--- config.mk ---
export PLATFORM = ihp-sg13g2
export DESIGN_NAME = joystick_sr
export DESIGN_NICKNAME = d
export VERILOG_FILES = /design/src/rtl/joystick_pkg.sv /design/src/rtl/sync_edge.sv /design/src/rtl/joystick_sr.sv
export SDC_FILE = /design/constraint.sdc
export NUM_CORES = 1
export LEC_CHECK = 0
export ABC_AREA = 1
export BUFFER_PORTS_ARGS = -buffer_cell sg13g2_buf_4
export CORE_MARGIN = 24
export CORE_UTILIZATION = 60
export DETAILED_ROUTE_END_ITERATION = 12
export PLACE_DENSITY = 0.85
export SYNTH_ARGS = -nofsm -noshare
export SYNTH_HDL_FRONTEND = slang
export SYNTH_SLANG_ARGS = --single-unit
export TNS_END_PERCENT = 50
--- constraint.sdc ---
create_clock -name clock -period 3.36 [get_ports clock]
set_input_delay 0.504 -clock clock [delete_from_list [all_inputs] [get_ports clock]]
set_output_delay 0.504 -clock clock [all_outputs]
set_load 0.02 [all_outputs]
--- src/rtl/joystick_pkg.sv ---
// Shared constants and frame builder for the joystick shift-register responder.
package joystick_pkg;

    localparam int unsigned FRAME_BITS  = 16;
    localparam int unsigned SYNC_STAGES = 2;

    // Button positions inside the joy1/joy2 input bytes
    localparam int unsigned BTN_RIGHT = 0;
    localparam int unsigned BTN_LEFT  = 1;
    localparam int unsigned BTN_DOWN  = 2;
    localparam int unsigned BTN_UP    = 3;
    localparam int unsigned BTN_FIRE1 = 4;
    localparam int unsigned BTN_FIRE2 = 5;

    // Position of each button in the serial frame (bit 0 leaves first)
    localparam int unsigned J2_FIRE2_BIT = 2;
    localparam int unsigned J2_FIRE1_BIT = 3;
    localparam int unsigned J2_RIGHT_BIT = 4;
    localparam int unsigned J2_LEFT_BIT  = 5;
    localparam int unsigned J2_DOWN_BIT  = 6;
    localparam int unsigned J2_UP_BIT    = 7;
    localparam int unsigned J1_FIRE2_BIT = 10;
    localparam int unsigned J1_FIRE1_BIT = 11;
    localparam int unsigned J1_RIGHT_BIT = 12;
    localparam int unsigned J1_LEFT_BIT  = 13;
    localparam int unsigned J1_DOWN_BIT  = 14;
    localparam int unsigned J1_UP_BIT    = 15;

    // Builds the parallel-load image; unused slots (0,1,8,9) read as 1, buttons are active-low
    function automatic logic [FRAME_BITS-1:0] build_frame(input logic [7:0] joy1,
                                                          input logic [7:0] joy2);
        logic [FRAME_BITS-1:0] f;
        f               = '1;
        f[J2_FIRE2_BIT] = ~joy2[BTN_FIRE2];
        f[J2_FIRE1_BIT] = ~joy2[BTN_FIRE1];
        f[J2_RIGHT_BIT] = ~joy2[BTN_RIGHT];
        f[J2_LEFT_BIT]  = ~joy2[BTN_LEFT];
        f[J2_DOWN_BIT]  = ~joy2[BTN_DOWN];
        f[J2_UP_BIT]    = ~joy2[BTN_UP];
        f[J1_FIRE2_BIT] = ~joy1[BTN_FIRE2];
        f[J1_FIRE1_BIT] = ~joy1[BTN_FIRE1];
        f[J1_RIGHT_BIT] = ~joy1[BTN_RIGHT];
        f[J1_LEFT_BIT]  = ~joy1[BTN_LEFT];
        f[J1_DOWN_BIT]  = ~joy1[BTN_DOWN];
        f[J1_UP_BIT]    = ~joy1[BTN_UP];
        return f;
    endfunction

endpackage

--- src/rtl/sync_edge.sv ---
// Multi-flop synchronizer for an asynchronous host pin, with registered level and
// a transition strobe taken from one extra flop behind the synchronized level.
module sync_edge
    import joystick_pkg::*;
#(
    parameter logic RESET_VAL = 1'b0
) (
    input  logic clock,
    input  logic resetN,
    input  logic i_pin,
    output logic o_level,
    output logic o_edge
);

    logic [SYNC_STAGES-1:0] r_sync;
    logic                   r_last;

    // Synchronizer chain plus history flop for edge detection
    always_ff @(posedge clock or negedge resetN) begin
        if (!resetN) begin
            r_sync <= {SYNC_STAGES{RESET_VAL}};
            r_last <= RESET_VAL;
        end else begin
            r_sync <= {r_sync[SYNC_STAGES-2:0], i_pin};
            r_last <= r_sync[SYNC_STAGES-1];
        end
    end

    assign o_level = r_sync[SYNC_STAGES-1];
    assign o_edge  = r_last ^ r_sync[SYNC_STAGES-1];

endmodule

--- src/rtl/joystick_sr.sv ---
// Device side of the serial joystick link: behaves like the external 74HC165 board,
// returning two 6-button joysticks on joyQ under host joyCk/joyLd control.
module joystick_sr
    import joystick_pkg::*;
#(
    parameter int unsigned TIMEOUT = 4096
) (
    input  logic       clock,
    input  logic       resetN,
    input  logic [7:0] joy1,
    input  logic [7:0] joy2,
    input  logic       joyCk,
    input  logic       joyLd,
    output logic       joyQ,
    output logic       linked
);

    localparam int unsigned WD_W  = $clog2(TIMEOUT + 1);
    localparam int unsigned CNT_W = $clog2(FRAME_BITS + 1);
    localparam logic [WD_W-1:0]  WD_MAX   = WD_W'(TIMEOUT);
    localparam logic [CNT_W-1:0] CNT_MAX  = CNT_W'(FRAME_BITS);
    localparam logic [CNT_W-1:0] CNT_LAST = CNT_W'(FRAME_BITS - 1);

    logic                  w_ck_level;
    logic                  w_ck_edge;
    logic                  w_ld_level;
    logic                  w_ld_edge;
    logic                  w_ck_fall;
    logic                  w_shift;
    logic                  w_complete;
    logic [FRAME_BITS-1:0] w_sr_d;
    logic [CNT_W-1:0]      w_cnt_d;
    logic [WD_W-1:0]       w_wd_inc;
    logic [WD_W-1:0]       w_wd_d;
    logic                  w_linked_d;

    logic [FRAME_BITS-1:0] r_sr;
    logic [CNT_W-1:0]      r_bit_cnt;
    logic [WD_W-1:0]       r_wd;
    logic                  r_linked;

    sync_edge #(
        .RESET_VAL (1'b0)
    ) u_ck_sync (
        .clock   (clock),
        .resetN  (resetN),
        .i_pin   (joyCk),
        .o_level (w_ck_level),
        .o_edge  (w_ck_edge)
    );

    sync_edge #(
        .RESET_VAL (1'b1)
    ) u_ld_sync (
        .clock   (clock),
        .resetN  (resetN),
        .i_pin   (joyLd),
        .o_level (w_ld_level),
        .o_edge  (w_ld_edge)
    );

    assign w_ck_fall = w_ck_edge & ~w_ck_level;
    // A fall arriving in the same clock Ld goes high is dropped: Ld must already have been high
    assign w_shift   = w_ck_fall & w_ld_level & ~w_ld_edge;

    // Shift register and bit counter: level load dominates, otherwise shift on Ck fall
    always_comb begin
        w_sr_d     = r_sr;
        w_cnt_d    = r_bit_cnt;
        w_complete = 1'b0;
        if (!w_ld_level) begin
            w_sr_d  = build_frame(joy1, joy2);
            w_cnt_d = '0;
        end else if (w_shift) begin
            w_sr_d     = {1'b1, r_sr[FRAME_BITS-1:1]};
            w_complete = (r_bit_cnt == CNT_LAST);
            if (r_bit_cnt != CNT_MAX) begin
                w_cnt_d = r_bit_cnt + 1'b1;
            end
        end
    end

    // Watchdog and link flag: completion clears the count and wins over a timeout hit
    always_comb begin
        w_wd_inc   = (r_wd == WD_MAX) ? r_wd : r_wd + 1'b1;
        w_wd_d     = w_wd_inc;
        w_linked_d = r_linked;
        if (w_complete) begin
            w_wd_d     = '0;
            w_linked_d = 1'b1;
        end else if (w_wd_inc == WD_MAX) begin
            w_linked_d = 1'b0;
        end
    end

    // State registers
    always_ff @(posedge clock or negedge resetN) begin
        if (!resetN) begin
            r_sr      <= '1;
            r_bit_cnt <= '0;
            r_wd      <= '0;
            r_linked  <= 1'b0;
        end else begin
            r_sr      <= w_sr_d;
            r_bit_cnt <= w_cnt_d;
            r_wd      <= w_wd_d;
            r_linked  <= w_linked_d;
        end
    end

    assign joyQ   = r_sr[0];
    assign linked = r_linked;

endmodule
==> flow_summary.json, run 1 <==
{
  "status": "completed",
  "critPathArrivalTime_ns": 1.69,
  "dpl_worst_slack_ns": 1.81,
  "crit_path_cell_trace": "nand2_2 -> nor3_2 -> nand4_1 -> nor3_2 -> nand3_1 -> nor2_2 -> nand2_1 -> nand2_2 -> nor2_2 -> a21oi_2",
  "syn_nets": 218,
  "vias_per_cell": 5.99,
  "numCtsBuffers": 9,
  "p_seq_frac": 0.720,
  "drv_fanout": 0,
  "clock-sinks": 41,
  "clock_skew_ns": 0.00455,
  "syn_area_per_cell_um2": 17.0,
  "netlist.top_cell.by_area": "dfrbpq_1",
  "leakagePower_nw": 117,
  "synth_top_area_frac": 0.597,
  "grt_pass1_wl_mm": 8.70,
  "std_cell_rows": 19,
  "die_w_um": 123,
  "p_clk_frac": 0.223,
  "cts_root_buf": "buf_4",
  "layout_min_cycle_time_ns": 1.59,
  "worst_slew_pin_slew_ns": 0.261,
  "synth_most_common_cell": "dfrbpq_1",
  "vdd_drop_max_v": 0.00129,
  "grt_max_degree": 9,
  "crit_path_end_kind": "flip-flop",
  "ys_types": 25,
  "ctsResizeCount": 0,
  "die_y_um": 123,
  "p_sw_w": 0.000152,
  "clockBufferDepth": 2,
  "ys_ff_latch": 41,
  "hp-start": "u_ck_sync.r_sync[0]",
  "critPathBufInv": 0,
  "first_global_vias": 1491,
  "hp-class": "flip-flop to flip-flop",
  "post-place-cells": 223,
  "start_kind": "flip-flop",
  "seqCellArea_um2": 2010,
  "cts_hold_buf": 0,
  "tns_ns": 0,
  "routedWlPerCell_um": 21.7,
  "start_util": 0.630,
  "slew_violations": 0,
  "final-hold-violation-count": 0,
  "io_pins": 22,
  "crit_required_ns": 3.47,
  "tap_cells": 0,
  "max-cap-violations": 0,
  "p_per_area_nw_per_um2": 252,
  "postSynthCellCount": 198,
  "ant_nets": 0,
  "slowest_delay_ns": 0.27,
  "dr.pass1.iters": 4,
  "htree_levels": 3,
  "max_freq_mhz": 630,
  "yosysWarnings": 1,
  "route.metal4.wl_um": 101,
  "drcViolationCount": 0,
  "fillers": 245,
  "seq_area_frac_synth": 0.597,
  "synthTopCellsByCount": "41 x dfrbpq_1, 26 x nor2_1, 23 x inv_1",
  "crit_family": "simple AND/OR/NAND/NOR gates",
  "first_iter_violations": 76,
  "gp_congestion": 0.482,
  "r2r_start": "r_wd[1]",
  "core_area_um2": 5340,
  "antenna_found_initial": 0,
  "grt.overflow.total": 0,
  "post_route_cells_drive_above_1_share": 0.155,
  "clk_latency_ns": 0.23,
  "vias": 1431,
  "yosys_most_used_dff": "dfrbpq_1",
  "power_frac_comb": 0.057,
  "layout.nets": 254,
  "instances_no_fill": 239,
  "wl_metal3_mm": 2.13,
  "dieArea_um2": 15100,
  "multiInputGateArea_um2": 1180,
  "dp_hpwl_mm": 4.11,
  "swShare": 0.157,
  "slowest_stage": "nand4_1",
  "postCtsSetupBuffers": 0,
  "maxSlewHeadroom": 0.896,
  "setup_viol": 0,
  "cp_max_fo": 5,
  "path_class": "flip-flop to flip-flop",
  "startpoint": "r_wd[1]",
  "rsz0062_at_grt": "no",
  "metal2Wirelength_mm": 2.95,
  "port_buffers": 17,
  "period_share": 0.473,
  "syn_area_um2": 3360,
  "yosys-top-cells-area": "dfrbpq_1 60%, nor2_1 5.6%, nand2_1 4.5%",
  "syn_to_final_growth_pct": 14.1,
  "tritoncts": "done",
  "p_int_w": 0.000814,
  "worst_slack_ns": 1.77,
  "grt_use_total": 0.0503,
  "hold_ws_ns": 0.195,
  "drt_wl_total_mm": 5.18,
  "clk_pin_slew_ns": 0.04,
  "antennaDiodeCount": 0
}
==> worst paths after layout <==
kind | depth (start not counted) | to | slack [ns]
setup / recovery | 10 | linked | 1.77
hold / removal | 0 | u_ck_sync.r_sync[1] | 0.20
setup reg to reg | 10 | linked | 1.77
hold reg to reg | 0 | u_ck_sync.r_sync[1] | 0.20
max in group asynchronous | 3 | r_sr[4] | 2.39
min in group asynchronous | 1 | r_wd[8] | 0.47
==> layer usage <==
metal	global-route usage	up-vias	share of wire
Metal1	-	750	-
Metal2	0.133	654	0.57
Metal3	0.0749	27	0.41
Metal4	0	0	0.019
Metal5	0	-	0
==> cells in the final DEF (no fill, tap or decap), drive strengths merged <==
master / netlist / routed
and3: 2 / 2
nand2b: 6 / 6
o21ai: 12 / 12
nand4: 3 / 3
buf: 5 / 39
and2: 3 / 3
nor4: 1 / 1
dfrbpq: 41 / 41
nand2: 23 / 23
nor3: 5 / 5
a21oi: 12 / 12
a22oi: 8 / 8
a21o: 1 / 1
nor2b: 4 / 4
nor2: 28 / 28
inv: 25 / 32
nand3: 12 / 12
xnor2: 7 / 7
==> final cells by class <==
class,instances,share of cell area
clock buffer,9,0.0340
clock inverter,7,0.00993
inverter,25,0.0374
multi-input combinational,127,0.306
sequential,41,0.523
timing repair buffer,30,0.0889
==> metrics by stage <==
stage,util,power [W],instance area [um2]
after global placement,0.687,0.000753,3670
after floorplan,-,0.000730,3360
after global routing,0.718,0.000999,3840
final,0.718,0.000966,3840
after CTS,0.718,0.000971,3840
after detailed placement,0.687,0.000758,3670
==> worst reg2reg max path, stage delays in order, from the launching register on <==
cell and delay [ns]:
dfrbpq_1 0.22, nand2_2 0.09, nor3_2 0.17, nand4_1 0.28
nor3_2 0.20, nand3_1 0.22, nor2_2 0.10, nand2_1 0.07
nand2_2 0.04, nor2_2 0.04, a21oi_2 0.06
==> power by group through the flow <==
stage	Combinational [W]	Sequential, W	Clock, W
floorplan	0.0000292	0.000701	0
global placement	0.0000505	0.000702	0
detailed placement	0.0000542	0.000703	0
CTS	0.0000545	0.000696	0.000221
global route	0.0000609	0.000697	0.000241
finish	0.0000549	0.000696	0.000215
==> registers in the layout, indices dropped and copies added, names as in the netlist <==
signal            cells
r_sr                 16
r_wd                 13
r_bit_cnt             5
u_ck_sync.r_sync      2
u_ld_sync.r_sync      2
linked                1
u_ck_sync.r_last      1
u_ld_sync.r_last      1
==> logic make-up (layout without fill, tap and decap cells) <==
group / Yosys count / count (layout) / share of synthesized area
AOI/OAI and AO/OA: 33 / 33 / 0.0959
and+or+nand+nor: 87 / 87 / 0.223
DFF: 41 / 41 / 0.597
xor gates and xnor gates: 7 / 7 / 0.0302
buffers and inverters: 30 / 71 / 0.0534
No activity file was read; power rests on OpenSTA's default activity.
==> run 2: changes to the inputs <==
CORE_UTILIZATION = 51   (was 60)
PLACE_DENSITY = 0.76   (was 0.85)
clock period = 1.3 ns   (was 3.36 ns; I/O delays follow)
==> run 2 against run 1 <==
Against the previous run:
- the run now ends with setup timing unresolved
- sequential share of layout area is 1.9 points lower
- non-clock buffer count is 18 higher
- die area is 11% higher
- total power grew to 2.6 times the previous value
- global-route usage hardly changed
- maximum frequency is 18% higher
- critical path depth is 2 higher
- largest cell class unchanged
==> flow_summary.json, run 2 (same netlist as run 1, synthesis figures left out) <==
{
  "status": "finished, violations left",
  "violations": "setup timing",
  "gp_congestion": 0.465,
  "first_global_vias": 1585,
  "routedWlPerCell_um": 21.8,
  "drcViolationCount": 0,
  "clock_skew_ns": 0.00332,
  "vias_per_cell": 5.91,
  "crit_family": "simple AND/OR/NAND/NOR gates",
  "final-hold-violation-count": 0,
  "tap_cells": 0,
  "first_iter_violations": 112,
  "die_y_um": 129,
  "drv_fanout": 0,
  "clockBufferDepth": 2,
  "clk_pin_slew_ns": 0.04,
  "ff2ff_setup_slack_ns": -0.05,
  "drt_wl_total_mm": 5.61,
  "critPathBufInv": 4,
  "max_freq_mhz": 743,
  "rsz0062_at_grt": "yes",
  "htree_levels": 3,
  "core_area_um2": 6130,
  "layout_min_cycle_time_ns": 1.35,
  "start_util": 0.549,
  "dp_hpwl_mm": 4.08,
  "instances_no_fill": 257,
  "grt_max_degree": 9,
  "post_route_cells_drive_above_1_share": 0.179,
  "port_buffers": 17,
  "clk_latency_ns": 0.22,
  "grt_use_total": 0.0507,
  "crit_path_cell_trace": "nand2_2 -> buf_1 -> buf_1 -> buf_1 -> buf_1 -> xnor2_1 -> nand3_1 -> nor3_1 -> nand2_1 -> nor2b_1 -> nor2b_2 -> a21oi_2",
  "vias": 1518,
  "path_class": "flip-flop to flip-flop",
  "p_per_area_nw_per_um2": 627,
  "hp-class": "primary input to flip-flop",
  "crit_path_end_kind": "flip-flop",
  "final_common_cell": "dfrbpq_1",
  "worst_slew_pin_slew_ns": 0.239,
  "period_share": 1.03,
  "grt.overflow.total": 0,
  "slowest_stage": "dfrbpq_2",
  "numCtsBuffers": 9,
  "maxSlewHeadroom": 0.905,
  "fillers": 308,
  "vdd_drop_max_v": 0.00349,
  "std_cell_rows": 20,
  "critPathArrivalTime_ns": 1.46,
  "largest_reg_flops": 16,
  "antennaDiodeCount": 0,
  "dieArea_um2": 16700,
  "post-place-cells": 230,
  "setup_viol": 1,
  "antenna_found_initial": 0,
  "place_area_um2": 3720,
  "layout.nets": 272,
  "clock-sinks": 41,
  "crit_required_ns": 1.41,
  "totalPowerFinal_w": 0.00250,
  "slew_violations": 0,
  "syn_to_final_growth_pct": 18.7,
  "grt_pass1_wl_mm": 9.25,
  "die_w_um": 129,
  "ant_nets": 0,
  "dpl_worst_slack_ns": -0.0314,
  "max-cap-violations": 0,
  "leakagePower_nw": 155,
  "start_kind": "flip-flop",
  "cp_max_fo": 2,
  "crit_top_cell": "buf_1",
  "final_cell_mix": "38 x dfrbpq_1, 29 x inv_1, 28 x buf_1",
  "slowest_delay_ns": 0.20,
  "cts_hold_buf": 0,
  "reg_top3": "r_sr x16, r_wd x13, r_bit_cnt x5",
  "dr.pass1.iters": 4,
  "cts_root_buf": "buf_4",
  "largest-register": "r_sr",
  "tritoncts": "done",
  "tns_ns": -0.0451,
  "worst_slack_ns": -0.0451,
  "fin_area_um2": 3990,
  "io_pins": 22
}
## run 2: worst reg2reg max path, stage by stage, from the launching register on
cell,delay [ns]
dfrbpq_2,0.20
nand2_2,0.05
buf_1,0.07
buf_1,0.07
buf_1,0.07
buf_1,0.08
xnor2_1,0.11
nand3_1,0.10
nor3_1,0.14
nand2_1,0.08
nor2b_1,0.07
nor2b_2,0.12
a21oi_2,0.06
## run 2: per-layer routing
metal | GRT usage | wire [um] | part of all wire
Metal5 | 0 | 27 | 0.0048
Metal4 | 0.00114 | 215 | 0.038
Metal3 | 0.0766 | 2310 | 0.41
Metal2 | 0.132 | 3050 | 0.54
## run 2: per-stage QoR
stage	hold slack, ns	util
floorplan	0.184	-
global placement	0.184	0.607
detailed placement	0.186	0.607
CTS	0.0440	0.648
global route	0.0195	0.651
finish	0.0574	0.651
## run 2: final timing paths
check,startpoint,end,cells after the start
min in group asynchronous,resetN,r_wd[2],1
min,joyCk,u_ck_sync.r_sync[0],1
max in group asynchronous,resetN,r_sr[3],2
max reg2reg,r_wd[1],linked,12
max,r_wd[1],linked,12
min reg2reg,u_ck_sync.r_sync[0],u_ck_sync.r_sync[1],0
## run 2: final cells by class
class                           count  area, um2  share of cell area
Clock buffer                        9        131              0.0327
Timing Repair Buffer               48        477               0.120
Sequential cell                    41       2010               0.505
Multi-Input combinational cell    127       1180               0.296
Inverter                           25        149              0.0373
Clock inverter                      7       38.1             0.00955
## run 2: where the power goes
group | internal, W | total [W] | switching (W)
Sequential | 0.00177 | 0.00180 | 0.0000254
Clock | 0.000270 | 0.000558 | 0.000288
Combinational | 0.0000615 | 0.000145 | 0.0000835
## run 2: timing repair
action	in CTS	in global routing
endpoints found under the hold margin	0	0
setup buffers	11	1
setup endpoints to repair	1	4
pin swaps	7	6
gates resized for setup	4	6
